===== src/rtl/activation_sequencer_pkg.sv =====
// Shared definitions for the activation sequencer: default data width,
// FSM state encoding and the vector element slice helper.
package activation_sequencer_pkg;

  localparam int ACT_DATA_WIDTH = 8;

  typedef enum logic [1:0] {
    ST_IDLE  = 2'd0,
    ST_RUN   = 2'd1,
    ST_DRAIN = 2'd2
  } seq_state_e;

  // Element i of a packed vector lives at [elem_lsb(i, W) +: W].
  function automatic int elem_lsb(input int idx, input int width);
    return idx * width;
  endfunction

endpackage


===== src/rtl/activation_sequencer.sv =====
// Time-multiplexes one external combinational activation unit across a layer:
// latches z_vector, issues one z per cycle, captures results, publishes atomically.
module activation_sequencer
  import activation_sequencer_pkg::*;
#(
  parameter int NUM_NEURONS = 4,
  parameter int DATA_WIDTH  = ACT_DATA_WIDTH,
  parameter int IDX_WIDTH   = 2
) (
  input  logic                              clk,
  input  logic                              rst,
  input  logic                              start,
  input  logic [NUM_NEURONS*DATA_WIDTH-1:0] z_vector,
  output logic                              busy,
  output logic                              done,
  output logic [NUM_NEURONS*DATA_WIDTH-1:0] a_vector,
  output logic [DATA_WIDTH-1:0]             act_z,
  input  logic [DATA_WIDTH-1:0]             act_a
);

  localparam logic [IDX_WIDTH-1:0] LAST_IDX = IDX_WIDTH'(NUM_NEURONS - 1);

  seq_state_e r_state;
  seq_state_e w_next_state;
  logic       w_accept;
  logic       w_issue;
  logic       w_drain;

  logic [IDX_WIDTH-1:0]          r_issue_idx;
  logic [IDX_WIDTH-1:0]          r_cap_idx;
  logic                          r_cap_valid;
  logic signed [DATA_WIDTH-1:0]  r_z_buf [NUM_NEURONS];
  logic signed [DATA_WIDTH-1:0]  r_a_buf [NUM_NEURONS];

  always_ff @(posedge clk) begin
    if (rst) begin
      r_state <= ST_IDLE;
    end else begin
      r_state <= w_next_state;
    end
  end

  always_comb begin
    w_next_state = r_state;
    case (r_state)
      ST_IDLE:  if (start) w_next_state = ST_RUN;
      ST_RUN:   if (r_issue_idx == LAST_IDX) w_next_state = ST_DRAIN;
      ST_DRAIN: w_next_state = ST_IDLE;
      default:  w_next_state = ST_IDLE;
    endcase
  end

  always_comb begin
    w_accept = (r_state == ST_IDLE) && start;
    w_issue  = (r_state == ST_RUN);
    w_drain  = (r_state == ST_DRAIN);
  end

  assign busy = (r_state != ST_IDLE);

  always_ff @(posedge clk) begin
    if (rst) begin
      r_issue_idx <= '0;
      r_cap_valid <= 1'b0;
      done        <= 1'b0;
    end else begin
      done <= w_drain;
      if (w_accept) begin
        r_issue_idx <= '0;
        r_cap_valid <= 1'b0;
      end
      if (w_issue) begin
        r_cap_valid <= 1'b1;
        if (r_issue_idx != LAST_IDX) r_issue_idx <= r_issue_idx + IDX_WIDTH'(1);
      end
      if (w_drain) r_cap_valid <= 1'b0;
    end
  end

  // Input latch: z_vector is free to change once accepted.
  always_ff @(posedge clk) begin
    if (w_accept) begin
      for (int i = 0; i < NUM_NEURONS; i++) begin
        r_z_buf[i] <= z_vector[elem_lsb(i, DATA_WIDTH) +: DATA_WIDTH];
      end
    end
  end

  // Issue stage: operand to the shared unit, index of the value in flight.
  always_ff @(posedge clk) begin
    if (rst) begin
      act_z <= '0;
    end else if (w_issue) begin
      act_z <= r_z_buf[r_issue_idx];
    end
  end

  always_ff @(posedge clk) begin
    if (w_issue) r_cap_idx <= r_issue_idx;
  end

  // Capture stage: result for the operand issued on the previous edge.
  always_ff @(posedge clk) begin
    if (w_issue && r_cap_valid) r_a_buf[r_cap_idx] <= act_a;
  end

  // Publish: last element comes straight from the unit, so no extra cycle.
  always_ff @(posedge clk) begin
    if (rst) begin
      a_vector <= '0;
    end else if (w_drain) begin
      for (int i = 0; i < NUM_NEURONS; i++) begin
        a_vector[elem_lsb(i, DATA_WIDTH) +: DATA_WIDTH] <=
          (i == NUM_NEURONS - 1) ? act_a : r_a_buf[i];
      end
    end
  end

endmodule


===== config.mk =====
export PLATFORM = ihp-sg13g2
export DESIGN_NAME = activation_sequencer
export DESIGN_NICKNAME = d
export VERILOG_FILES = /design/src/rtl/activation_sequencer_pkg.sv /design/src/rtl/activation_sequencer.sv
export SDC_FILE = /design/constraint.sdc
export NUM_CORES = 1
export LEC_CHECK = 0
export ABC_AREA = 1
export BUFFER_PORTS_ARGS = -buffer_cell sg13g2_buf_2
export CELL_PAD_IN_SITES_DETAIL_PLACEMENT = 0
export CELL_PAD_IN_SITES_GLOBAL_PLACEMENT = 1
export CORE_MARGIN = 25
export CORE_UTILIZATION = 40
export DETAILED_ROUTE_END_ITERATION = 16
export PLACE_DENSITY = 0.85
export SETUP_SLACK_MARGIN = 0.1
export SLEW_MARGIN = 20
export SYNTH_ARGS = -nofsm -noshare
export SYNTH_HDL_FRONTEND = slang
export SYNTH_SLANG_ARGS = --single-unit

===== constraint.sdc =====
create_clock -name clk -period 0.9 [get_ports clk]
set_input_delay 0.18 -clock clk [delete_from_list [all_inputs] [get_ports clk]]
set_output_delay 0.18 -clock clk [all_outputs]
set_load 0.01 [all_outputs]

; After elaboration in Yosys (flattened, before gate mapping)
; Memory sizes are Yosys's and may differ from the RTL's. A register that Yosys moved wholly into a read port is not among the register bits.
; Index checks and enable logic that the tools add are counted.
[classes]
n_addsub = 1
eq_ne = 6
muxes = 12
n_reduce_logical = 7
[ops]
columns = operator, count
row1 = 2-to-1 mux 2 bit, 5
row2 = 2-to-1 mux 1 bit, 6
row3 = equality test 2 bit (second input constant), 2
row4 = inequality test 2 bit (second input constant), 2
row5 = case mux 2 bit (2 select lines), 1
row6 = nonzero test 2 bit, 2
row7 = adder 2 x 1 -> 2 bit (second input constant), 1
row8 = equality test 2 x 1 -> 1 bit (second input constant), 1
row9 = logical AND 1 bit, 2
row10 = zero test 2 bit, 1
row11 = inequality test 2 x 1 -> 1 bit (second input constant), 1
row12 = AND reduction 2 bit, 1
row13 = OR reduction 2 bit, 1
[word_totals]
ff_bits = 40
ramBits = 64
inputBits = 43
elab_cells = 34
memories = 2
[mem_list]
columns = name, words, word_bits, read_ports, rd_clocked_by_memory_dff, write_ports, line
row1 = r_a_buf, 4, 8, 3, 3, 1, activation_sequencer.sv:33  ; logic signed [DATA_WIDTH-1:0] r_a_buf [NUM_NEURONS];
row2 = r_z_buf, 4, 8, 1, 1, 4, activation_sequencer.sv:32  ; logic signed [DATA_WIDTH-1:0] r_z_buf [NUM_NEURONS];

; Longest topological paths before layout
; Gate-level depths: netlist of the first run.
[logic_depth]
word_depth = 5
depth_mapped = 8
depth_no_buf = 7

; Worst setup path after synthesis of the first run
; No wires, ideal clock.
[synth_path]
path_type = register to register
startpoint = register r_state[0]
endpoint = memory r_a_buf[0][0] (netlist bit)
setup_time_ps = 118
t_arrival_ps = 748
slack_ps = 33
path_stages_with_launch = 7
path_buffers = 0
period_less_slack_ps = 867
cell_sequence = dfrbpq_1 > inv_4 > nor2_2 > nand2_2 > nor3_2 > nand2_1 > nand2_1
[synth_via]
elab_chain_len = 4
[synth_lines]
columns = element, line
row1 = from (decl), activation_sequencer.sv:23  ; seq_state_e r_state;
row2 = from (signal assigned), activation_sequencer.sv:39  ; r_state <= w_next_state;
row3 = equality test 2 x 1 -> 1 bit, activation_sequencer.sv:55  ; w_issue = (r_state == ST_RUN);
row4 = logical AND 1 bit, activation_sequencer.sv:104  ; if (w_issue && r_cap_valid) r_a_buf[r_cap_idx] <= act_a;
row5 = 2-to-1 mux 1 bit, activation_sequencer.sv:104
row6 = 2-to-1 mux 1 bit (implied by the code), activation_sequencer.sv:104
row7 = to (decl), activation_sequencer.sv:33
; Every way passes these cells.

; Worst setup path after layout of the first run
[layout_path]
startpoint = register r_state[0]
endpoint = register act_z[5] (read register of r_z_buf)
[layout_via]
elab_chain_len = 1
[layout_lines]
columns = element, line
row1 = equality test 2 x 1 -> 1 bit, activation_sequencer.sv:55
row2 = to (decl), activation_sequencer.sv:17  ; output logic [DATA_WIDTH-1:0] act_z,
; Every way passes these cells.
; A chain may end at the register's enable or synchronous reset.

==> impl_results.rst, run 1 <==
.. list-table::
   :header-rows: 1

   * - Metric
     - Value
   * - Placer Congestion
     - slightly above 0.5
   * - Placement Rows
     - 37
   * - Top cells by count, synth
     - 156 x nand2_1, 104 x dfrbpq_1, 40 x inv_1, 36 x o21ai_1, 30 x mux2_1
   * - Sort of element at the start of the critical path
     - register
   * - Chip Width
     - 192 um
   * - Synth Area per Inst
     - between 15 and 20 sq um
   * - Share of layout cells above drive strength 1
     - between 30% and 40%
   * - Standard cell with the maximum stage delay on the critical path
     - dfrbpq_2
   * - Post-synthesis to final-layout area growth
     - 46.8%
   * - Maximum fanout along the worst path
     - 6
   * - Cell repeated most along the worst path
     - nand2_2
   * - Leading cell type by number of instances after synthesis
     - nand2_1
   * - Critical path's largest stage delay
     - roughly 0.21 ns
   * - Combinational family with the most area after synthesis
     - simple AND/OR/NAND/NOR gates
   * - Total count of hold-check failures in the final report
     - 0
   * - Number of nets still failing antenna checks after routing
     - 0
   * - Buffers and inverters on the worst path
     - 5
   * - Lkg Pwr
     - 586 nW
   * - Sum of routed wire length over all layers
     - 16,300 um
   * - Netlist Area Pre-Place
     - ~8000 sq um
   * - CTS clock-pin slew for the worst setup and hold paths
     - about 0.03 ns
   * - Post-synthesis cell type count
     - 20
   * - Hold-fix buffer count after cts
     - 0
   * - Post-synthesis simple-gate area fraction
     - between 15 and 20%
   * - Worst slew margin relative to its limit
     - 93.2%
   * - Number of clock sinks seen by CTS
     - approximately 100
   * - Core ar.
     - just under 20,000 sq um
   * - Outcome
     - finished, violations left
   * - Most used flip-flop cell after synthesis
     - dfrbpq_1
   * - Top-Level Pins
     - 85
   * - Design Area, Final
     - about 12,000 sq um
   * - DR pass1 iterations
     - 4
   * - Clock tree from TritonCTS
     - built
   * - Yosys top cell by area
     - dfrbpq_1
   * - ANT cells
     - 0
   * - Input/output buffers
     - 84
   * - GRT Total Usage
     - under 10%
   * - Number of maximum-capacitance violations
     - 0
   * - Number of slew-limit violations in the final report
     - 0
   * - Unrepaired setup endpoints after global routing
     - true
   * - Via count of the routed design
     - about 3,400
   * - Fmax
     - between 1 and 1.5 GHz
   * - Average wire length per cell after detail routing
     - about 23 um
   * - Setup Viol. Count Final
     - 7
   * - Dominant delay contributor by cell family on the critical path
     - buffers and inverters
   * - # H-tree levels
     - 4
   * - Clock buffer count from CTS
     - 17
   * - Synth top area cells
     - dfrbpq_1 63%, nand2_1 14%, mux2_1 6.7%, o21ai_1 4.0%, inv_1 2.7%
   * - Residual overflow from global routing
     - 0
   * - Post-Syn Instances
     - between 400 and 500
   * - Arr. time, crit path
     - about 1.1 ns
   * - Tapcell count
     - 0
   * - DR vias/cell
     - 4.82
   * - Die height
     - 192 um
   * - Area fraction in compound gates after synthesis
     - between 5 and 6%
   * - Worst Setup Slack post-DPL
     - between 0.001 and 0.0015 ns
   * - Post-synthesis sequential element count
     - between 100 and 150
   * - Crit end category
     - register
   * - Power per unit of standard cell area
     - 1080 nW/um^2
   * - Area share of the largest cell type after synthesis
     - between 60% and 70%
   * - Placed inst area
     - roughly 10,000 sq um
   * - DR DRC count
     - 0
   * - Post-synthesis share of cell area spent on xor and xnor gates
     - 0%
   * - Number of global-route vias before repair
     - 3,688
   * - Setup Crit Path Kind
     - reg -> reg
   * - YS warnings
     - 1
   * - Share of the yosys chip area belonging to registers
     - between 60 and 70%
   * - Transition time of the tightest slew-check pin
     - approximately 0.17 ns
   * - Mux share of post-synthesis cell area
     - about 6.7%
   * - Die Outline Area
     - about 37,000 sq um
   * - Number of max-fanout violations in the final report
     - 1
   * - Violations in the final reports
     - fanout limit, setup timing
   * - Skew-Pair Late Insertion Delay
     - 0.30 ns
   * - Time the worst path needs with I/O delays and setup
     - 0.943 ns
   * - Number of buffers on the longest clock path
     - 2
   * - Antenna violations before repair
     - 0
   * - DPL Wire Length
     - 12,200 um
   * - Worst path required time
     - about 1.1 ns
   * - Clock tree root buffer cell
     - buf_8
   * - Global-route wire length before repair
     - ~24,000 um
   * - Effective utilization at floorplan
     - between 40% and 50%
   * - Worst clock skew
     - approximately 0.0052 ns
   * - Min Hold Slack
     - between 0.06 and 0.07 ns
   * - Ordered list of cells on the worst path
     - inv_4 -> nor2_2 -> buf_2 -> buf_8 -> inv_8 -> buf_16 -> nand2_2 -> nand2_2 -> nor2_1 -> nor2b_1
   * - Drt first-iter violations
     - 142
   * - Final Worst Setup Slack
     - -0.0426 ns
   * - Hold/Removal Path Class
     - in -> reg
   * - Number of nets in the final layout
     - 744
   * - Share of the clock period used by the worst path after layout
     - 105%
   * - Worst-case vdd ir drop
     - approximately 0.015 V
   * - Largest net degree at the start of global routing
     - 17
-- area by class of cell --
cell class,instances,area (sq um)
multi-input cells,284,2920
repair buffers,147,1960
inverters,43,267
fillers,1034,7940
clock inverters,8,43.5
clock buffers,24,800
flip-flops and latches,104,5120
tie cells,104,755
-- cell families after synthesis --
logic type / after synthesis
AND/OR/NAND/NOR: 204
AO/OA/AOI/OAI: 50
multiplexers: 30
buffers and inverters: 61
flip-flops: 104
other: 1
-- power breakdown --
group	internal (W)	switching (W)	total, W
Combinational	0.000691	0.000556	0.00125
Sequential	0.00717	0.000300	0.00747
Clock	0.00277	0.00135	0.00413
Total	0.0106	0.00221	0.0128
-- cells in the final DEF (no fill, tap or decap), types with 15 or more instances in the layout --
cell type	Yosys	routed
nand2_2	3	71
dfrbpq_1	104	89
tiehi	1	104
buf_2	7	94
buf_16	0	23
nand3_1	18	18
inv_1	40	47
o21ai_1	36	36
buf_1	9	21
nand2_1	156	88
dfrbpq_2	0	15
buf_8	0	26
mux2_1	30	30
-- sequential cells by signal, summed over array words and instances, names as in the netlist --
register     flops
r_issue_idx      2
act_z            8
r_cap_idx        2
a_vector        32
r_a_buf         24
r_z_buf         32
r_state          2
r_cap_valid      1
done             1
-- through the flow --
stage	TNS [ns]	std cells	total power [W]	util (%)
floorplan	0	553	0.00801	-
global placement	0	660	0.00835	50.7
detailed placement	0	660	0.00840	50.7
CTS	0	707	0.0128	57.7
global route	-1.49	714	0.0133	59.9
finish	-0.0708	714	0.0128	59.9
-- metal layers --
layer | GRT usage [%] | routed length [um] | vias up
Metal1 | - | - | 1928
Metal2 | 15.1 | 9360 | 1474
Metal3 | 9.05 | 6710 | 42
Metal4 | 0.0486 | 195 | 0
Metal5 | 0 | 0 | -
-- timing repair --
item | 4_1_cts | 5_1_grt
setup buffers | 15 | 7
cloned | 0 | 0
endpoints found under the setup margin | 91 | 118
gates resized for setup | 69 | 73
pin swaps | 28 | 16
-- final timing paths --
check,start,endpoint,slack [ns],depth (start not counted)
worst max register to register,r_state[0],act_z[5],-0.04,10
worst max-delay path,r_state[0],act_z[5],-0.04,10
worst min register to register,r_a_buf[1][6],r_a_buf[1][6],0.29,2
worst min-delay path,rst,r_state[0],0.07,2
Note: power is estimated with default switching activity, not from simulation.
==> run 2, diff against run 1 <==
--- a/config.mk
+++ b/config.mk
@@ -12,6 +12,7 @@
 export CORE_MARGIN = 25
 export CORE_UTILIZATION = 40
 export DETAILED_ROUTE_END_ITERATION = 16
+export HOLD_SLACK_MARGIN = 0.08
 export PLACE_DENSITY = 0.85
 export SETUP_SLACK_MARGIN = 0.1
 export SLEW_MARGIN = 20
==> constraint.sdc (replaced) <==
create_clock -name clk -period 0.9 [get_ports clk]
set_input_delay 0.045 -clock clk [delete_from_list [all_inputs] [get_ports clk]]
set_output_delay 0.045 -clock clk [all_outputs]
set_load 0.01 [all_outputs]
==> run 2 against run 1 <==
Against the previous run: the flow finishes with violations (fanout limit); global-route usage grew 0.14 points; register-to-register slack gained 0.05 ns; final cell count grew 4.6%; critical path depth shrank 2; via count grew 2.3%; clock power is essentially flat; die area is the same; final area grew 1.1%; critical path type unchanged; critical endpoint is now r_a_buf[2][7]; largest power group unchanged; highest routed layer unchanged.
==> impl_results.rst, run 2 (synthesis results as in run 1) <==
.. list-table::
   :header-rows: 1

   * - Metric
     - Value
   * - Outcome
     - finished, violations left
   * - Violations in the final reports
     - fanout limit
   * - Sort of element at the start of the critical path
     - register
   * - Arr. time, crit path
     - 1.08 ns (-0.04 ns)
   * - Total count of hold-check failures in the final report
     - 0 (unchanged)
   * - Number of maximum-capacitance violations
     - 0 (unchanged)
   * - Depth of the worst register-to-register path
     - 8 (-2)
   * - Number of buffers on the longest clock path
     - 2 (unchanged)
   * - Input/output buffers
     - 84 (unchanged)
   * - Worst clock skew
     - 0.00299 ns (-0.00222 ns)
   * - Lkg Pwr
     - 583 nW (-0.60%)
   * - Startpoint of the lowest-slack hold path
     - r_a_buf[2][1]
   * - Maximum fanout along the worst path
     - 8 (+2)
   * - Clock buffer count from CTS
     - 17 (unchanged)
   * - Metal2 WL
     - 9590 um (+2.4%)
   * - Number of non-filler instances in the completed layout
     - 747 (+4.6%)
   * - Worst path required time
     - 1.08 ns (about the same)
   * - DPL Wire Length
     - 12,200 um (+0.20%)
   * - # H-tree levels
     - 4 (unchanged)
   * - DR pass1 iterations
     - 4 (unchanged)
   * - Effective utilization at floorplan
     - 40.8% (unchanged)
   * - Global-route wire length before repair
     - 25,000 um (+3.1%)
   * - Drt first-iter violations
     - 171 (+20%)
   * - Die Outline Area
     - 36,900 sq um (unchanged)
   * - Setup Crit Path Kind
     - reg -> reg
   * - Critical register-to-register path endpoint
     - r_a_buf[2][7]
   * - Number of max-fanout violations in the final report
     - 1 (unchanged)
   * - Slack of the worst reg-to-reg path
     - 0.004 ns (+0.05 ns)
   * - Placer Congestion
     - 0.513 (-0.37%)
   * - Number of nets still failing antenna checks after routing
     - 0 (unchanged)
   * - ANT cells
     - 0 (unchanged)
   * - Clock tree from TritonCTS
     - built
   * - Start point of the critical path
     - r_state[0]
   * - Antenna violations before repair
     - 0 (unchanged)
   * - Setup Viol. Count Final
     - 0 (-7)
   * - Transition time of the tightest slew-check pin
     - 0.172 ns (+0.000942 ns)
   * - Hold/Removal Path Class
     - reg -> reg
   * - Residual overflow from global routing
     - 0 (unchanged)
   * - Via count of the routed design
     - 3,523 (+2.3%)
   * - Share of the clock period used by the worst path after layout
     - 99.6% (-5.2 points)
   * - Most common cell after layout, fill and taps aside
     - nand2_1
   * - Chip Width
     - 192 um (unchanged)
   * - Number of nets in the final layout
     - 777 (+4.4%)
   * - Core ar.
     - 19,800 sq um (unchanged)
   * - Unrepaired setup endpoints after global routing
     - true
   * - Detail Route Metal4 WL
     - 113 um (-42%)
   * - Share of layout cells above drive strength 1
     - 28.6% (-8.5 points)
   * - GRT Total Usage
     - 6.01% (+0.14 points)
   * - Routed wl Metal3
     - 6510 um (-3.0%)
   * - DR DRC count
     - 0 (unchanged)
   * - Worst slew margin relative to its limit
     - 93.1% (about the same)
   * - Time the worst path needs with I/O delays and setup
     - 0.896 ns (-0.0465 ns)
   * - CTS clock-pin slew for the worst setup and hold paths
     - 0.03 ns (about the same)
   * - Number of slew-limit violations in the final report
     - 0 (unchanged)
   * - Top library cells by usage in the layout, fill and taps aside
     - 108 x nand2_1, 104 x tiehi, 101 x dfrbpq_1
   * - Leading registers by flop count
     - a_vector: 32 flops, r_z_buf: 32 flops, r_a_buf: 24 flops
   * - Count of placed standard cells including taps
     - 659 (-0.15%)
   * - End point of the critical path
     - r_a_buf[2][7]
   * - Skew-Pair Late Insertion Delay
     - 0.30 ns (about the same)
   * - Largest net degree at the start of global routing
     - 17 (unchanged)
   * - DR vias/cell
     - 4.72 (-2.2%)
   * - Clock tree root buffer cell
     - buf_8
   * - Fmax
     - 1.12 GHz (+5.2%)
   * - Share of the core filled with cells
     - 60.6% (+0.69 points)
   * - Tapcell count
     - 0 (unchanged)
   * - Top-Level Pins
     - 85 (unchanged)
   * - Power per unit of standard cell area
     - 1060 nW/um^2 (-1.9%)
   * - Average wire length per cell after detail routing
     - 21.7 um (-4.7%)
   * - Placement Rows
     - 37 (unchanged)
   * - Die height
     - 192 um (unchanged)
   * - Crit end category
     - register
   * - Number of clock sinks seen by CTS
     - 104 (unchanged)
   * - Source of the worst register-to-register timing path
     - r_state[0]
   * - Worst-case vdd ir drop
     - 0.0156 V (+4.7%)
   * - Number of global-route vias before repair
     - 3,775 (+2.4%)
   * - Sum of routed wire length over all layers
     - 16,200 um (-0.33%)
   * - Post-synthesis to final-layout area growth
     - 48.5%
run 2: cell count changes in the layout (fill, tap and decap cells not counted), moves of 5 or more:
cell | before | now
dfrbpq_1 | 89 | 101
nand2_2 | 71 | 51
a21oi_1 | 4 | 9
buf_8 | 26 | 19
dfrbpq_2 | 15 | 3
buf_16 | 23 | 17
nand2_1 | 88 | 108
a21oi_2 | 10 | 5
dlygate4sd3_1 | 0 | 42
run 2: critical path, stage by stage (launching register included):
cell and delay (ns):
dfrbpq_2 0.20, inv_4 0.03, nor2_2 0.08, nand2_2 0.09, buf_1 0.09, nor3_2 0.09
buf_8 0.11, nand2_1 0.05, nand2_1 0.04
run 2: worst min-delay path by stage:
stage	end	slack (ns)	depth (start not counted)
floorplan	r_state[0]	0.1	1
global placement	r_state[0]	0.20	2
detailed placement	r_state[0]	0.20	2
CTS	a_vector[25]	-0.04	3
global route	r_z_buf[1][7]	0.29	3
finish	r_a_buf[2][1]	0.28	2
run 2: per-layer routing:
metal,GRT usage (%),part of all wire (%),vias up
Metal1,-,-,1988
Metal2,16.1,59,1508
Metal3,8.76,40,27
Metal4,0,0.70,0
Metal5,0,0,-
run 2: power by group:
part	internal [W]	switching, W
Clock	0.00277	0.00136
Sequential	0.00716	0.000294
Combinational	0.000638	0.000514
run 2: metrics by stage:
stage | power (W) | TNS, ns | instance area [sq um] | hold slack (ns) | setup WS [ns]
3_3_place_gp | 0.00833 | 0 | 9970 | 0.198 | 0.0110
6_report | 0.0127 | 0 | 12000 | 0.284 | 0.00388
3_5_place_dp | 0.00838 | 0 | 9970 | 0.196 | 0.00384
2_1_floorplan | 0.00801 | 0 | 8900 | 0.0977 | 0.0483
4_1_cts | 0.0128 | 0 | 11900 | -0.0430 | 0.00964
5_1_grt | 0.0132 | -1.06 | 12000 | 0.294 | -0.0566
run 2: area by class of cell:
class                           instances  area (sq um)
Sequential cell                       104          5100
Multi-Input combinational cell        284          2800
Fill cell                            1011          7800
Tie cell                              104           755
Inverter                               43           261
Timing Repair Buffer                  180          2240
Clock buffer                           24           800
Clock inverter                          8          43.5
run 2: what timing repair did:
item	4_1_cts	5_1_grt
pin swaps	33	2
setup buffers	13	1
resized for setup	68	11
hold buffers	41	1
endpoints found under the hold margin	70	4
endpoints found under the setup margin	100	104
==> run 3, diff against run 2 <==
--- a/config.mk
+++ b/config.mk
@@ -6,12 +6,12 @@
 export NUM_CORES = 1
 export LEC_CHECK = 0
 export ABC_AREA = 1
-export BUFFER_PORTS_ARGS = -buffer_cell sg13g2_buf_2
 export CELL_PAD_IN_SITES_DETAIL_PLACEMENT = 0
 export CELL_PAD_IN_SITES_GLOBAL_PLACEMENT = 1
 export CORE_MARGIN = 25
-export CORE_UTILIZATION = 40
+export CORE_UTILIZATION = 44
 export DETAILED_ROUTE_END_ITERATION = 16
+export DONT_BUFFER_PORTS = 1
 export HOLD_SLACK_MARGIN = 0.08
 export PLACE_DENSITY = 0.85
 export SETUP_SLACK_MARGIN = 0.1
==> run 3 against run 2 <==
Against the previous run: the run ends with fanout limit, setup timing unresolved; final cell count is 12% lower; clock skew grew 0.0030 ns; count of clock-buffer cells in the layout unchanged; routed wire length is 2.2% lower; largest power group unchanged; highest routed layer unchanged.
==> impl_results.rst, run 3 (synthesis results as in run 1) <==
.. list-table::
   :header-rows: 1

   * - Metric
     - Value
   * - Outcome
     - finished, violations left
   * - Violations in the final reports
     - fanout limit, setup timing
   * - Share of layout cells above drive strength 1
     - 20.6% (-8.0 points)
   * - Worst-case vdd ir drop
     - 0.0176 V (+13%)
   * - Crit end category
     - register
   * - Sort of element at the start of the critical path
     - register
   * - Effective utilization at floorplan
     - 45.3% (+4.5 points)
   * - Number of slew-limit violations in the final report
     - 0 (unchanged)
   * - Total count of hold-check failures in the final report
     - 0 (unchanged)
   * - Die height
     - 186 um (-3.4%)
   * - Worst path required time
     - 1.12 ns (+0.04 ns)
   * - Setup Viol. Count Final
     - 1 (+1)
   * - Most common cell after layout, fill and taps aside
     - tiehi
   * - Top library cells by usage in the layout, fill and taps aside
     - 104 x tiehi, 101 x dfrbpq_1, 98 x nand2_1
   * - Worst Setup Slack post-DPL
     - -0.0457 ns (-0.0495 ns)
   * - Number of nets in the final layout
     - 690 (-11%)
   * - Unrepaired setup endpoints after global routing
     - true
   * - Input/output buffers
     - 0 (-100%)
   * - DR DRC count
     - 0 (unchanged)
   * - Skew-Pair Late Insertion Delay
     - 0.34 ns (+0.04 ns)
   * - Die Outline Area
     - 34,400 sq um (-6.8%)
   * - Final Worst Setup Slack
     - -0.00603 ns (-0.00990 ns)
   * - Number of buffers on the longest clock path
     - 2 (unchanged)
   * - Slack of the worst reg-to-reg path
     - -0.006 ns (about the same)
   * - Power per unit of standard cell area
     - 1020 nW/um^2 (-3.6%)
   * - Hold/Removal Path Class
     - in -> reg
   * - Global-route wire length before repair
     - 23,700 um (-5.4%)
   * - Worst clock skew
     - 0.00603 ns (+0.00303 ns)
   * - GRT Total Usage
     - 6.31% (+0.30 points)
   * - Arr. time, crit path
     - 1.13 ns (+0.05 ns)
   * - Clock buffer count from CTS
     - 17 (unchanged)
   * - Number of max-fanout violations in the final report
     - 1 (unchanged)
   * - Share of the core filled with cells
     - 61.4% (+0.83 points)
   * - Leading registers by flop count
     - a_vector: 32 flops, r_z_buf: 32 flops, r_a_buf: 24 flops
   * - Detail Route Metal4 WL
     - 175 um (+55%)
   * - Number of global-route vias before repair
     - 3,384 (-10%)
   * - Min Hold Slack
     - 0.192 ns (-0.0920 ns)
   * - Fmax
     - 1.10 GHz (-1.1%)
   * - Number of clock sinks seen by CTS
     - 104 (unchanged)
   * - Post-synthesis to final-layout area growth
     - 35.6%
   * - Residual overflow from global routing
     - 0 (unchanged)
   * - Time the worst path needs with I/O delays and setup
     - 0.906 ns (+0.00990 ns)
   * - Average wire length per cell after detail routing
     - 24.0 um (+11%)
   * - Metal2 WL
     - 9190 um (-4.2%)
   * - Placed inst area
     - 9230 sq um (-7.4%)
   * - Number of maximum-capacitance violations
     - 0 (unchanged)
   * - Ordered list of cells on the worst path
     - inv_4 -> nor2_2 -> buf_1 -> nand4_1 -> buf_4 -> buf_16 -> nand2_2 -> nand2_1
   * - ANT cells
     - 0 (unchanged)
   * - Placement Rows
     - 35 (-5.4%)
   * - Core ar.
     - 17,800 sq um (-9.9%)
   * - Critical path's largest stage delay
     - 0.20 ns (about the same)
   * - Antenna violations before repair
     - 0 (unchanged)
   * - Chip Width
     - 186 um (-3.4%)
   * - Top-Level Pins
     - 85 (unchanged)
   * - Share of the clock period used by the worst path after layout
     - 101% (+1.1 points)
   * - DR vias/cell
     - 5.04 (+6.9%)
   * - Standard cell with the maximum stage delay on the critical path
     - dfrbpq_2
   * - Setup TNS after final layout
     - -0.00603 ns (-0.00603 ns)
   * - Sum of routed wire length over all layers
     - 15,900 um (-2.2%)
   * - Via count of the routed design
     - 3,326 (-5.6%)
   * - Setup Crit Path Kind
     - reg -> reg
   * - Transition time of the tightest slew-check pin
     - 0.197 ns (+0.0244 ns)
   * - Design Area, Final
     - 11,000 sq um (-8.7%)
   * - Routed wl Metal3
     - 6500 um (-0.17%)
   * - Placer Congestion
     - 0.514 (about the same)
   * - Drt first-iter violations
     - 140 (-18%)
   * - Lkg Pwr
     - 518 nW (-11%)
   * - Clock tree root buffer cell
     - buf_4
   * - DR pass1 iterations
     - 4 (unchanged)
   * - Number of nets still failing antenna checks after routing
     - 0 (unchanged)
   * - Clock tree from TritonCTS
     - built
   * - Maximum fanout along the worst path
     - 6 (-2)
   * - CTS clock-pin slew for the worst setup and hold paths
     - 0.04 ns (about the same)
   * - Worst slew margin relative to its limit
     - 92.2% (-0.97 points)
   * - Tapcell count
     - 0 (unchanged)
   * - Largest net degree at the start of global routing
     - 17 (unchanged)
   * - DPL Wire Length
     - 11,800 um (-3.8%)
   * - # H-tree levels
     - 4 (unchanged)
-- run 3: changes by cell type in the layout (fill, tap and decap cells not counted), sizes merged --
| cell | previous run | this run |
|---|---|---|
| buf | 162 | 75 |
-- run 3: through the flow --
| stage | instances | power [W] |
|---|---|---|
| after global routing | 660 | 0.0116 |
| final | 660 | 0.0112 |
| after detailed placement | 574 | 0.00828 |
| after CTS | 654 | 0.0112 |
| after global placement | 574 | 0.00825 |
| after floorplan | 553 | 0.00801 |
-- run 3: repair_timing --
item,in CTS,in global routing
resized for setup,51,36
pin swaps,22,12
setup buffers,8,4
setup endpoints to repair,101,104
hold endpoints to repair,102,8
hold buffers,40,2
-- run 3: cell type report --
cell class / count / area [sq um]
Clock buffer: 24 / 443
Timing Repair Buffer: 93 / 1530
Tie cell: 104 / 755
Inverter: 43 / 261
Sequential cell: 104 / 5100
Multi-Input combinational cell: 284 / 2830
Fill cell: 859 / 6880
Clock inverter: 8 / 43.5
-- run 3: path summary, 6_finish.rpt --
check                                     end  depth (start not counted)          start
worst max-delay path            r_a_buf[1][3]                          8     r_state[0]
worst min-delay path            r_z_buf[1][0]                          2    z_vector[8]
worst max register to register  r_a_buf[1][3]                          8     r_state[0]
worst min register to register  r_a_buf[2][3]                          2  r_a_buf[2][3]
-- run 3: layer usage --
| layer | global-route usage [%] | vias up | part of all wire (%) |
|---|---|---|---|
| Metal1 | - | 1824 | - |
| Metal2 | 16.8 | 1455 | 58 |
| Metal3 | 9.33 | 47 | 41 |
| Metal4 | 0 | 0 | 1.1 |
| Metal5 | 0 | - | 0 |
-- run 3: worst max-delay path, delay by kind of cell, from the launching register on --
| family | cells | cell delay [ns] |
|---|---|---|
| and+or+nand+nor | 4 | 0.25 |
| DFF | 1 | 0.20 |
| buffers and inverters | 4 | 0.33 |
-- run 3: report_power, final --
group	switching [W]	internal (W)
registers	0.000320	0.00715
logic	0.000508	0.000634
clock network	0.00115	0.00146
